**config.mk**
```make
export PLATFORM = asap7
export DESIGN_NAME = operand_issue_ctrl_flat
export DESIGN_NICKNAME = d
export VERILOG_FILES = /design/src/rtl/operand_issue_ctrl_if.sv /design/src/rtl/operand_issue_ctrl.sv /design/src/flat_wrapper.sv
export SDC_FILE = /design/constraint.sdc
export NUM_CORES = 1
export LEC_CHECK = 0
export ABC_CLOCK_PERIOD_IN_PS = 470
export BUFFER_PORTS_ARGS = -buffer_cell BUFx2_ASAP7_75t_R
export CORE_ASPECT_RATIO = 0.9
export CORE_MARGIN = 0.5
export CORE_UTILIZATION = 25
export CORNER = WC
export CTS_BUF_LIST = BUFx16f_ASAP7_75t_R
export CTS_CLUSTER_SIZE = 25
export DETAILED_ROUTE_END_ITERATION = 6
export SYNTH_ARGS = -nofsm -noshare
export SYNTH_HDL_FRONTEND = slang
export SYNTH_SLANG_ARGS = --single-unit
```
**constraint.sdc**
```tcl
# times in ps, capacitances in fF
create_clock -name clk -period 470 [get_ports clk]
set_input_delay 0 -clock clk [delete_from_list [all_inputs] [get_ports clk]]
set_output_delay 0 -clock clk [all_outputs]
set_load 0.5 [all_outputs]
```
**src/rtl/operand_issue_ctrl_if.sv**
```systemverilog
// Operand issue bundle: operand stream, datapath x/en/out, result stream.
// Ports:
//   in_valid/in_ready/in_data     operand stream (producer -> ctrl)
//   x_out/en_out/result_in        datapath drive and result return
//   res_valid/res_ready/res_data  result stream (ctrl -> consumer)
//   busy                          ctrl has work buffered or in flight
// slave = the controller, master = its environment.
interface operand_issue_ctrl_if #(
  parameter int WIDTH = 32
);
  logic             in_valid;
  logic             in_ready;
  logic [WIDTH-1:0] in_data;
  logic [WIDTH-1:0] x_out;
  logic             en_out;
  logic [WIDTH-1:0] result_in;
  logic             res_valid;
  logic             res_ready;
  logic [WIDTH-1:0] res_data;
  logic             busy;

  modport master (
    output in_valid, in_data,
    output result_in, res_ready,
    input  in_ready, x_out, en_out,
    input  res_valid, res_data, busy
  );

  modport slave (
    input  in_valid, in_data,
    input  result_in, res_ready,
    output in_ready, x_out, en_out,
    output res_valid, res_data, busy
  );
endinterface

```
**src/rtl/operand_issue_ctrl.sv**
```systemverilog
// Operand FIFO + issue FSM for fixed-latency x/en/out datapaths.
// Ports: clk, rst (async, active high), bus (slave modport):
//   operand stream in, x/en to datapath, result_in back,
//   captured result stream out, busy.
// Macro ISSUE_BACK_TO_BACK_EN: HOLD may go straight to ISSUE.
module operand_issue_ctrl #(
  parameter int WIDTH   = 32,
  parameter int DEPTH   = 4,
  parameter int LATENCY = 2
) (
  input logic                 clk,
  input logic                 rst,
  operand_issue_ctrl_if.slave bus
);
  localparam int PW = $clog2(DEPTH);
  localparam int CW = PW + 1;
  localparam int LW = $clog2(LATENCY + 1);

  typedef enum logic [1:0] {
    IDLE,
    ISSUE,
    WAIT,
    HOLD
  } state_t;

  state_t           r_state;
  state_t           w_next;
  logic [WIDTH-1:0] r_mem [DEPTH];
  logic [PW-1:0]    r_wr_ptr;
  logic [PW-1:0]    r_rd_ptr;
  logic [CW-1:0]    r_count;
  logic [LW-1:0]    r_wait;
  logic [WIDTH-1:0] r_x;
  logic [WIDTH-1:0] r_res;
  logic             w_full;
  logic             w_empty;
  logic             w_push;
  logic             w_pop;
  logic             w_last;

  assign w_full  = (r_count == CW'(DEPTH));
  assign w_empty = (r_count == '0);
  assign w_push  = bus.in_valid && !w_full;
  // ISSUE never loops on itself, so entering it is the pop.
  assign w_pop   = (w_next == ISSUE);
  assign w_last  = (r_wait == LW'(1));

  always_ff @(posedge clk or posedge rst) begin
    if (rst) r_state <= IDLE;
    else     r_state <= w_next;
  end

  always_comb begin
    w_next = r_state;
    unique case (r_state)
      IDLE:  if (!w_empty) w_next = ISSUE;
      ISSUE: w_next = WAIT;
      WAIT:  if (w_last) w_next = HOLD;
      HOLD: begin
        if (bus.res_ready) begin
`ifdef ISSUE_BACK_TO_BACK_EN
          w_next = w_empty ? IDLE : ISSUE;
`else
          w_next = IDLE;
`endif
        end
      end
      default: w_next = IDLE;
    endcase
  end

  always_comb begin
    bus.en_out    = 1'b0;
    bus.res_valid = 1'b0;
    unique case (r_state)
      ISSUE:   bus.en_out    = 1'b1;
      HOLD:    bus.res_valid = 1'b1;
      default: ;
    endcase
  end

  assign bus.in_ready = !w_full;
  assign bus.busy     = (r_state != IDLE) || !w_empty;
  assign bus.x_out    = r_x;
  assign bus.res_data = r_res;

  always_ff @(posedge clk) begin
    if (w_push) r_mem[r_wr_ptr] <= bus.in_data;
  end

  always_ff @(posedge clk or posedge rst) begin
    if (rst) begin
      r_wr_ptr <= '0;
      r_rd_ptr <= '0;
      r_count  <= '0;
    end else begin
      if (w_push) r_wr_ptr <= r_wr_ptr + PW'(1);
      if (w_pop)  r_rd_ptr <= r_rd_ptr + PW'(1);
      unique case ({w_push, w_pop})
        2'b10:   r_count <= r_count + CW'(1);
        2'b01:   r_count <= r_count - CW'(1);
        default: ;
      endcase
    end
  end

  always_ff @(posedge clk or posedge rst) begin
    if (rst) begin
      r_wait <= '0;
      r_x    <= '0;
      r_res  <= '0;
    end else begin
      if (w_pop) r_x <= r_mem[r_rd_ptr];
      if (r_state == ISSUE) begin
        r_wait <= LW'(LATENCY);
      end else if (r_state == WAIT) begin
        r_wait <= r_wait - LW'(1);
      end
      // result_in is only meaningful in the last WAIT cycle
      if (r_state == WAIT && w_last) r_res <= bus.result_in;
    end
  end
endmodule

```
**src/flat_wrapper.sv**
```systemverilog
// flat-port wrapper written by rule: the top's interface ports become plain ports
module operand_issue_ctrl_flat 
#(
  parameter int WIDTH   = 32,
  parameter int DEPTH   = 4,
  parameter int LATENCY = 2
)
  (clk, rst, bus_in_valid, bus_in_data, bus_result_in, bus_res_ready, bus_in_ready, bus_x_out, bus_en_out, bus_res_valid, bus_res_data, bus_busy);
  operand_issue_ctrl_if #(.WIDTH(WIDTH)) bus_i ();
  input logic clk;
  input logic rst;
  input wire logic [$bits(bus_i.in_valid)-1:0] bus_in_valid;
  input wire logic [$bits(bus_i.in_data)-1:0] bus_in_data;
  input wire logic [$bits(bus_i.result_in)-1:0] bus_result_in;
  input wire logic [$bits(bus_i.res_ready)-1:0] bus_res_ready;
  output wire logic [$bits(bus_i.in_ready)-1:0] bus_in_ready;
  output wire logic [$bits(bus_i.x_out)-1:0] bus_x_out;
  output wire logic [$bits(bus_i.en_out)-1:0] bus_en_out;
  output wire logic [$bits(bus_i.res_valid)-1:0] bus_res_valid;
  output wire logic [$bits(bus_i.res_data)-1:0] bus_res_data;
  output wire logic [$bits(bus_i.busy)-1:0] bus_busy;
  assign bus_i.in_valid = bus_in_valid;
  assign bus_i.in_data = bus_in_data;
  assign bus_i.result_in = bus_result_in;
  assign bus_i.res_ready = bus_res_ready;
  assign bus_in_ready = bus_i.in_ready;
  assign bus_x_out = bus_i.x_out;
  assign bus_en_out = bus_i.en_out;
  assign bus_res_valid = bus_i.res_valid;
  assign bus_res_data = bus_i.res_data;
  assign bus_busy = bus_i.busy;
  operand_issue_ctrl #(.WIDTH(WIDTH), .DEPTH(DEPTH), .LATENCY(LATENCY)) u_core (.clk(clk), .rst(rst), .bus(bus_i));
endmodule
```
# After elaboration in Yosys (flattened, before gate mapping)
# Memories as Yosys holds them, arrays and structs flattened. A register that Yosys moved wholly into a read port is not among the register bits.
# Index checks and enable logic that the tools add are counted.
op_classes:
  add_sub_neg: 5
  eq_ne: 8
  mux: 11
  n_reduce_logical: 10
op_table:
  columns: ["operator", "count"]
  rows:
  - ["2-bit two-way mux", 5]
  - ["2-bit by 1-bit equality test with 1-bit output (second input constant)", 4]
  - ["2-bit one-hot mux with 4 select lines", 1]
  - ["2-bit equality test (second input constant)", 3]
  - ["3-bit one-hot mux with 2 select lines", 1]
  - ["2-bit nonzero test", 3]
  - ["2-bit by 1-bit adder with 2-bit output (second input constant)", 2]
  - ["1-bit two-way mux", 4]
  - ["3-bit by 1-bit adder with 3-bit output (second input constant)", 1]
  - ["3-bit equality test (second input constant)", 1]
  - ["3-bit logical NOT", 1]
  - ["3-bit by 1-bit subtractor with 3-bit output (second input constant)", 1]
  - ["1-bit logical AND", 2]
  - ["1-bit logical NOT", 2]
  - ["2-bit logical NOT", 1]
  - ["2-bit by 1-bit subtractor with 2-bit output (second input constant)", 1]
  - ["1-bit logical OR", 1]
totals:
  ff_bits: 43
  ram_bits: 128
  inputBits: 68
  output_inout_bits: 68
  mem_count: 1
mem_list:
  columns: ["name", "words", "width", "rd", "rd_clocked_by_memory_dff", "write_ports", "line_no", "source"]
  rows:
  - ["u_core.r_mem", 4, 32, 1, 1, 1, "operand_issue_ctrl.sv:28", "logic [WIDTH-1:0] r_mem [DEPTH];"]

# Logic depth before layout (Yosys ltp)
# Gate-level depths: netlist (run 1).
depth:
  word_depth: 6
  depth_mapped: 7

# Least setup slack after synthesis (run 1)
# Ideal clock, no wire load.
synth_path:
  path_type: "register to register"
  start: "register u_core.r_count[2]"
  end: "register u_core.r_x[22], in the netlist u_core.bus.x_out[22] (read register of u_core.r_mem)"
  setup_time_ps: 34.1
  t_arrival_ps: 331.8
  path_slack_ps: 104.1
  stages_incl_launch_ff: 7
  path_buffers: 2
  period_less_slack_ps: 365.9
  cell_sequence: "DFFASRHQNx1 > AND3x1 > OR2x2 > BUFx3 > BUFx6f > OR3x1 > OA21x2"
synth_between:
  elab_chain_cells: 4
synth_lines:
  columns: ["element", "line_no", "source"]
  rows:
  - ["from (decl)", "operand_issue_ctrl.sv:31", "logic [CW-1:0] r_count;"]
  - ["from (signal assigned)", "operand_issue_ctrl.sv:100", "2'b10: r_count <= r_count + CW'(1);"]
  - ["from (signal assigned)", "operand_issue_ctrl.sv:101", "2'b01: r_count <= r_count - CW'(1);"]
  - ["3-bit logical NOT", "operand_issue_ctrl.sv:42", "assign w_empty = (r_count == '0);"]
  - ["2-bit two-way mux", "operand_issue_ctrl.sv:56", "IDLE: if (!w_empty) w_next = ISSUE;"]
  - ["2-bit one-hot mux with 4 select lines", "operand_issue_ctrl.sv:55", "unique case (r_state)"]
  - ["2-bit by 1-bit equality test with 1-bit output", "operand_issue_ctrl.sv:45", "assign w_pop = (w_next == ISSUE);"]
  - ["to (decl)", "operand_issue_ctrl.sv:33", "logic [WIDTH-1:0] r_x;"]
# No other way between the ends.
# A chain may end at the register's enable or synchronous reset.

# Worst setup path in the final report (run 1)
layout_path:
  start: "register u_core.r_state[0]"
  end: "register u_core.r_res[18], in the netlist u_core.bus.res_data[18]"
layout_between:
  elab_chain_cells: 2
layout_lines:
  columns: ["element", "line_no", "source"]
  rows:
  - ["from (decl)", "operand_issue_ctrl.sv:26", "state_t r_state;"]
  - ["from (signal assigned)", "operand_issue_ctrl.sv:50", "else r_state <= w_next;"]
  - ["2-bit equality test", "operand_issue_ctrl.sv:120", "if (r_state == WAIT && w_last) r_res <= bus.result_in;"]
  - ["1-bit logical AND", "operand_issue_ctrl.sv:120", null]
  - ["to (signal assigned)", "operand_issue_ctrl.sv:120", null]
  - ["to (decl)", "operand_issue_ctrl.sv:34", "logic [WIDTH-1:0] r_res;"]
# No other way between the ends.

==> flow_metrics.tcl, run 1 <==
set metrics [dict create \
    syn2layout_area_growth_pct 26.3 \
    violations "hold timing" \
    cts_setup_buffers 0 \
    synth_area_leader_cell "DFFHQNx1" \
    m2_length_mm 1.35 \
    die_x_um 25.3 \
    gp_congestion 0.532 \
    ys_ff_latch 203 \
    clockBufferDepth 3 \
    syn_avg_cell_area_um2 0.132 \
    drt_iter0_markers 227 \
    via_per_inst 6.49 \
    clock_latency_ps 94 \
    fin_tns_setup_ps 0 \
    cp-startpoint "u_core.r_state[0]$_DFF_PP0_" \
    synthesis.area_um2 133 \
    cap_violations 0 \
    peakVddDrop_v 0.00370 \
    path_clk_slew_ps 23 \
    yosys_warnings 1 \
    cts_tree "built" \
    dieArea_um2 579 \
    grt_max_degree 66 \
    grt_pass1_vias 9110 \
    crit_path_max_fanout 65 \
    dr.pass1.iters 4 \
    finalSetupViolations 0 \
    period_share 0.997 \
    layout_commonest_cell "BUFx2" \
    critPathCaptureType "flop" \
    critPathLaunchType "flop" \
    r2r_start "u_core.r_state[0]$_DFF_PP0_" \
    yosysUniqueCellTypes 23 \
    portBuffers 135 \
    multi_input_area_um2 52.8 \
    p_leak_nw 1760 \
    path_class "flop to flop" \
    worst_slew_pin_slew_ps 236 \
    final_antenna_net_count 0 \
    fillers 2471 \
    clkSinkCount 203 \
    core-area_um2 524 \
    power.density_nw_per_um2 13600 \
    seq_area_um2 65.8 \
    final_cell_mix "BUFx2 (345), INVx1 (173), DFFHQNx1 (128)" \
    synthCells 1009 \
    design_area_um2 168 \
    wl_m3_mm 1.41 \
    hp-class "input port to asynchronous set/reset pin" \
    ys.flop_type "DFFHQNx1" \
    gr-total-overflow 0 \
    synth_top_area_frac 0.281 \
    wl_per_cell_um 2.02 \
    drive_gt1_frac 0.394 \
    cp_data_arrival_time_ps 531 \
    period_needed_ps 468 \
    num_rows 80 \
    slew_violations 0 \
    n_antenna_cell 0 \
    io_pins 136 \
    wl_m4_um 317 \
    instances_no_fill 1562 \
    cts_inserted_buffers 14 \
    track_usage 0.0651 \
    start_util 0.254 \
    hold_violations 2 \
    hpwl_mm 1.97 \
    status "finished, violations left" \
    post-route-util 0.321 \
    clockRootBuffer "BUFx16f" \
    clock.fmax_ghz 2.13 \
    rsz0062_at_grt "false" \
    htree_num_levels 1 \
    synth.area.top_cells "DFFHQNx1 (28%), DFFASRHQNx1 (21%), AO21x1 (8.2%), NAND2x1 (6.5%), OA211x2 (6.1%)" \
    drcViolationCount 0 \
    placed_area_um2 147 \
    slew_headroom 0.262 \
    final_nets 1463 \
    via_count 10133 \
    yosysSeqAreaShare 0.494 \
    fp.dieH_um 22.9 \
    holdWs_ps -1.62 \
    wirelength_mm 3.16 \
    dpl.cell_count 1336 \
    critical_path_required_ps 532 \
    fin_skew_ps 7.79 \
    grt_pass1_wl_mm 4.88 \
    async_flop_share 0.369 \
]
report_power, final:
part	internal [mW]	switching, mW	leakage, nW
sequential	0.766	0.127	579
clock	0.188	0.150	121
combinational	0.580	0.466	1060
total	1.53	0.742	1760
path summary, 6_finish.rpt:
| path | to | slack [ps] | cells past startpoint |
|---|---|---|---|
| max in group asynchronous | u_core.bus.res_data[19]$_DFFE_PP0P_ | 326 | 5 |
| worst min-delay path | u_core.bus.res_data[22]$_DFFE_PP0P_ | -2 | 4 |
| min in group clk | u_core.r_mem[0][20]$_DFFE_PP_ | -0.05 | 4 |
| worst max-delay path | u_core.bus.res_data[18]$_DFFE_PP0P_ | 2 | 6 |
| worst min register to register | u_core.r_mem[2][25]$_DFFE_PP_ | 96 | 2 |
| worst max register to register | u_core.bus.res_data[18]$_DFFE_PP0P_ | 2 | 6 |
cell usage after synthesis (all sizes together), types with 5 or more instances:
cell and instances:
INV 174, AO21 134, DFFHQN 128, NAND2 101, DFFASRHQN 75, BUF 71, AND3 70, OA211 70
NOR2 67, OA21 66, OR3 35, XNOR2 6, AND2 5
repair_timing:
| item | in CTS | in global routing |
|---|---|---|
| hold buffers | 203 | 0 |
| resized for setup | 0 | 0 |
| hold endpoints to repair | 213 | 0 |
cell families after synthesis:
kind of cell / after synthesis / share of synthesized area
compound gates: 272 / 0.203
simple gates: 282 / 0.187
flops: 203 / 0.494
xor+xnor: 6 / 0.00724
buf+inv: 245 / 0.108
other cells: 1 / 0.000329
worst max-delay path, cell delays in order (launching register included):
cell and delay [ps]:
DFFASRHQNx1 134, INVx2 29, OR4x1 66, BUFx6f 52, NAND2x1 46, OA21x2 40, BUFx2 28
sequential cells by signal, summed over array words and instances, names as in the netlist:
name / cells
u_core.r_count: 3
u_core.r_wr_ptr: 2
u_core.bus.res_data: 32
u_core.r_mem: 128
u_core.r_rd_ptr: 2
u_core.r_wait: 2
u_core.r_state: 2
u_core.bus.x_out: 32
layer usage:
metal	up-vias	share of wire	GRT usage
M4	72	0.10	0.0196
M2	5586	0.43	0.165
M5	0	0.028	0.0123
M3	541	0.45	0.123
M1	3934	-	-
M6	0	0	0
M7	-	0	0
per-stage QoR:
stage / hold WS (ps) / setup slack [ps] / total power [mW]
after CTS: 0.0327 / 15.2 / 2.29
after floorplan: -7.78 / 104 / 1.70
final: -1.62 / 1.53 / 2.28
after global routing: 0.407 / 1.89 / 2.37
after global placement: 22.2 / 58.7 / 1.85
after detailed placement: 22.2 / 47.6 / 1.86
area by class of cell:
class,count,area share
tap,160,0.0278
timing repair buffer,367,0.166
inverter,174,0.0458
clock inverter,7,0.00443
multi-input combinational,560,0.314
clock buffer,16,0.0305
sequential,203,0.391
tie,75,0.0195
No activity file was read; power rests on OpenSTA's default activity.
==> inputs of run 2 (changes only) <==
--- a/config.mk
+++ b/config.mk
@@ -5,8 +5,7 @@
 export SDC_FILE = /design/constraint.sdc
 export NUM_CORES = 1
 export LEC_CHECK = 0
-export ABC_CLOCK_PERIOD_IN_PS = 470
-export BUFFER_PORTS_ARGS = -buffer_cell BUFx2_ASAP7_75t_R
+export ABC_CLOCK_PERIOD_IN_PS = 540
 export CORE_ASPECT_RATIO = 0.9
 export CORE_MARGIN = 0.5
 export CORE_UTILIZATION = 25
@@ -14,6 +13,8 @@
 export CTS_BUF_LIST = BUFx16f_ASAP7_75t_R
 export CTS_CLUSTER_SIZE = 25
 export DETAILED_ROUTE_END_ITERATION = 6
+export DONT_BUFFER_PORTS = 1
+export GPL_TIMING_DRIVEN = 0
 export SYNTH_ARGS = -nofsm -noshare
 export SYNTH_HDL_FRONTEND = slang
 export SYNTH_SLANG_ARGS = --single-unit
==> constraint.sdc (replaced) <==
# times in ps, capacitances in fF
create_clock -name clk -period 540 [get_ports clk]
set_input_delay 0 -clock clk [delete_from_list [all_inputs] [get_ports clk]]
set_output_delay 0 -clock clk [all_outputs]
set_load 0.5 [all_outputs]
==> flow_metrics.tcl, run 2 (synthesis gave the netlist of run 1 again) <==
set metrics [dict create \
    num_rows 80 \
    die_x_um 25.3 \
    place_ws_ps 114 \
    peakVddDrop_v 0.00384 \
    clock.fmax_ghz 2.29 \
    wirelength_mm 3.68 \
    reg2regPathDepth 6 \
    path_class "flop to flop" \
    post-route-util 0.323 \
    status "completed" \
    wl_per_cell_um 2.36 \
    via_per_inst 6.78 \
    wl_m3_mm 1.72 \
    fin_skew_ps 8.39 \
    final_nets 1459 \
    slew_headroom 0.476 \
    p_leak_nw 1820 \
    grt_pass1_wl_mm 5.28 \
    io_pins 136 \
    grt_pass1_vias 9290 \
    finalSetupViolations 0 \
    drive_gt1_frac 0.392 \
    dpl.cell_count 1245 \
    cts_tree "built" \
    hpwl_mm 2.32 \
    layout_commonest_cell "BUFx2" \
    core-area_um2 524 \
    dr.pass1.iters 3 \
    cp_data_arrival_time_ps 498 \
    gp_congestion 0.536 \
    critPathCaptureType "flop" \
    n_antenna_cell 0 \
    cts_setup_buffers 0 \
    clock_latency_ps 95 \
    grt_max_degree 28 \
    path_clk_slew_ps 25 \
    clockBufferDepth 3 \
    period_share 0.807 \
    syn2layout_area_growth_pct 27.2 \
    slew_violations 0 \
    cts_inserted_buffers 14 \
    drt_iter0_markers 222 \
    design_area_um2 169 \
    critical_path_required_ps 602 \
    period_needed_ps 436 \
    portBuffers 0 \
    largest_reg_flops 128 \
    final_antenna_net_count 0 \
    hp-class "input port to flop" \
    rsz0062_at_grt "false" \
    cap_violations 0 \
    htree_num_levels 1 \
    cts_resized 0 \
    final_cell_mix "BUFx2 (317), INVx1 (174), DFFHQNx1 (128)" \
    fin_tns_setup_ps 0 \
    fillers 2372 \
    critPathLaunchType "flop" \
    holdWs_ps 1.59 \
    gr-total-overflow 0 \
    hold-path-cell-count 4 \
    clkSinkCount 203 \
    via_count 10576 \
    wl_m4_um 390 \
    placed_area_um2 142 \
    start_util 0.254 \
    drcViolationCount 0 \
    dieArea_um2 579 \
    crit_path_max_fanout 10 \
    clockRootBuffer "BUFx16f" \
    holdBufCountCts 255 \
    setup_slack_ps 104 \
    worst_slew_pin_slew_ps 168 \
    hold_violations 0 \
    m2_length_mm 1.50 \
    total_power_mw 2.04 \
    power.density_nw_per_um2 12100 \
    fp.dieH_um 22.9 \
    top_register "u_core.r_mem" \
    instances_no_fill 1559 \
    highest_layer "M5" \
    track_usage 0.0726 \
]
==> run 2: cell count changes in the layout (fill, tap and decap cells not counted), sizes merged <==
cell / change
BUF: -2
INV: -1
==> run 2: worst max-delay path: stages (launching register included) <==
cell	delay [ps]
DFFASRHQNx1	125
AND3x1	74
OR2x2	39
BUFx3	42
BUFx6f	42
OR3x1	38
OA21x2	36
==> run 2: power by group <==
part / switching, mW / internal, mW / total, mW
clock network: 0.132 / 0.182 / 0.314
logic: 0.446 / 0.511 / 0.959
registers: 0.104 / 0.667 / 0.771
==> run 2: layout make-up <==
cell class / count / area (um^2) / area share
buffer: 71 / 6.78 / 0.0401
clock buffer: 18 / 5.77 / 0.0341
clock inverter: 6 / 0.627 / 0.00371
inverter: 174 / 7.67 / 0.0453
multi-input combinational: 560 / 52.8 / 0.312
sequential: 203 / 65.8 / 0.389
tap: 160 / 4.67 / 0.0276
tie: 75 / 3.28 / 0.0194
timing repair buffer: 292 / 21.8 / 0.129
==> run 2: final timing paths <==
path                                               start                                  end  slack (ps)
setup / recovery           u_core.r_count[2]$_DFFE_PP0P_     u_core.bus.x_out[18]$_DFFE_PP0P_         104
hold / removal                            bus_in_data[9]         u_core.r_mem[0][9]$_DFFE_PP_           2
setup reg to reg           u_core.r_count[2]$_DFFE_PP0P_     u_core.bus.x_out[18]$_DFFE_PP0P_         104
hold reg to reg            u_core.r_mem[2][11]$_DFFE_PP_        u_core.r_mem[2][11]$_DFFE_PP_          97
max in group asynchronous                            rst     u_core.bus.x_out[16]$_DFFE_PP0P_         340
min in group asynchronous                            rst  u_core.bus.res_data[22]$_DFFE_PP0P_          23
==> run 2: metal layers <==
layer / up-vias / GRT usage
M7: - / 0
M3: 721 / 0.140
M2: 5856 / 0.187
M1: 3928 / -
M4: 71 / 0.0191
M6: 0 / 0
M5: 0 / 0.00958
==> inputs of run 3 (changes only) <==
--- a/config.mk
+++ b/config.mk
@@ -5,7 +5,7 @@
 export SDC_FILE = /design/constraint.sdc
 export NUM_CORES = 1
 export LEC_CHECK = 0
-export ABC_CLOCK_PERIOD_IN_PS = 540
+export ABC_CLOCK_PERIOD_IN_PS = 400
 export CORE_ASPECT_RATIO = 0.9
 export CORE_MARGIN = 0.5
 export CORE_UTILIZATION = 25
==> constraint.sdc (replaced) <==
# times in ps, capacitances in fF
create_clock -name clk -period 400 [get_ports clk]
set_input_delay 0 -clock clk [delete_from_list [all_inputs] [get_ports clk]]
set_output_delay 0 -clock clk [all_outputs]
set_load 0.5 [all_outputs]
==> flow_metrics.tcl, run 3 (synthesis gave the netlist of run 1 again) <==
set metrics [dict create \
    status "completed" \
    cp_data_arrival_time_ps 478 \
    dr.pass1.iters 4 \
    num_rows 80 \
    fp.dieH_um 22.9 \
    fin_tns_setup_ps 0 \
    cap_violations 0 \
    start_util 0.254 \
    peakVddDrop_v 0.00520 \
    drive_gt1_frac 0.389 \
    clock.fmax_ghz 2.53 \
    path_class "flop to flop" \
    drt_iter0_markers 241 \
    gp_congestion 0.536 \
    grt_pass1_vias 9290 \
    hp-class "input port to flop" \
    critPathLaunchType "flop" \
    p_leak_nw 1820 \
    critical_path_required_ps 483 \
    final_cell_mix "BUFx2 (303), INVx1 (174), DFFHQNx1 (128)" \
    critPathCaptureType "flop" \
    hpwl_mm 2.32 \
    clock_latency_ps 95 \
    io_pins 136 \
    rsz0062_at_grt "true" \
    clockRootBuffer "BUFx16f" \
    wl_per_cell_um 2.37 \
    cts_tree "built" \
    final_nets 1449 \
    worst_slew_pin_slew_ps 170 \
    finalSetupViolations 0 \
    htree_num_levels 1 \
    place_ws_ps -26.4 \
    period_needed_ps 395 \
    n_antenna_cell 0 \
    syn2layout_area_growth_pct 27.0 \
    clkSinkCount 203 \
    fin_skew_ps 8.66 \
    via_count 10556 \
    crit_path_max_fanout 10 \
    path_clk_slew_ps 24 \
    grt_pass1_wl_mm 5.30 \
    final_antenna_net_count 0 \
    portBuffers 0 \
    clockBufferDepth 3 \
    gr-total-overflow 0 \
    slew_violations 0 \
    dieArea_um2 579 \
    setup_slack_ps 4.96 \
    largest_reg_flops 128 \
    via_per_inst 6.81 \
    core-area_um2 524 \
    slew_headroom 0.468 \
    period_share 0.988 \
    top_register "u_core.r_mem" \
    track_usage 0.0729 \
    cts_inserted_buffers 14 \
    fillers 2342 \
    die_x_um 25.3 \
    hold_violations 0 \
    wirelength_mm 3.68 \
    grt_max_degree 28 \
    drcViolationCount 0 \
    layout_commonest_cell "BUFx2" \
    power.density_nw_per_um2 15900 \
]
[run 3: cell count changes in the layout (fill, tap and decap cells not counted)]
cell and change:
AND2x4 +1, BUFx2 -14, BUFx3 +3, AND3x1 -1
AND2x2 -1, NAND2x1 -1, NAND2x2 +1, BUFx12f +1
AND3x4 +1
[run 3: per-stage QoR]
stage                util  instance area, um^2  instances  power, mW  hold WS, ps
global placement    0.269                  141       1243       2.16        -6.91
detailed placement  0.270                  142       1245       2.17        -6.69
finish              0.322                  169       1549       2.68         3.27
floorplan               -                  136       1083       1.99        -7.78
CTS                 0.319                  167       1527       2.66        -9.48
global route        0.322                  169       1549       2.77         3.15
[run 3: critical path, cell delays in order, from the launching register on]
cell,delay (ps)
DFFASRHQNx1,95
BUFx2,61
BUFx2,66
OA211x2,69
OR3x1,55
OA21x2,33
[run 3: power by group]
| part | switching, mW | internal [mW] |
|---|---|---|
| Combinational | 0.587 | 0.632 |
| Sequential | 0.139 | 0.900 |
| Clock | 0.178 | 0.246 |
[run 3: area by class of cell]
type	count	area [um^2]	area share
flip-flops and latches	203	65.8	0.389
multi-input cells	560	53.0	0.314
repair buffers	284	21.3	0.126
inverters	174	7.67	0.0454
plain buffers	69	6.77	0.0401
clock buffers	18	5.77	0.0342
well taps	160	4.67	0.0276
tie cells	75	3.28	0.0194
clock inverters	6	0.627	0.00371
[run 3: what timing repair did]
| action | in CTS | in global routing |
|---|---|---|
| setup endpoints to repair | 33 | 54 |
| gates cloned | 0 | 1 |
| resized for setup | 2 | 7 |
| setup buffers | 3 | 6 |
| endpoints found under the hold margin | 226 | 17 |
| pin swaps | 0 | 3 |
| hold buffers | 255 | 17 |
[run 3: routing by layer]
metal | global-route usage | wire, um | vias up
M3 | 0.141 | 1720 | 730
M6 | 0 | 0 | 0
M5 | 0.00875 | 57 | 2
M1 | - | - | 3907
M2 | 0.186 | 1500 | 5843
M7 | 0 | 0 | -
M4 | 0.0199 | 402 | 74
[run 3: worst paths after layout]
check                      slack [ps]                                  end  cells past startpoint                           start
max                                 5     u_core.bus.x_out[12]$_DFFE_PP0P_                      5  u_core.r_rd_ptr[0]$_DFFE_PP0P_
min                                 3         u_core.r_mem[3][1]$_DFFE_PP_                      4                  bus_in_data[1]
max reg2reg                         5     u_core.bus.x_out[12]$_DFFE_PP0P_                      5  u_core.r_rd_ptr[0]$_DFFE_PP0P_
min reg2reg                        97        u_core.r_mem[2][11]$_DFFE_PP_                      2   u_core.r_mem[2][11]$_DFFE_PP_
max in group asynchronous         197     u_core.bus.x_out[16]$_DFFE_PP0P_                      7                             rst
min in group asynchronous          24  u_core.bus.res_data[22]$_DFFE_PP0P_                      5                             rst
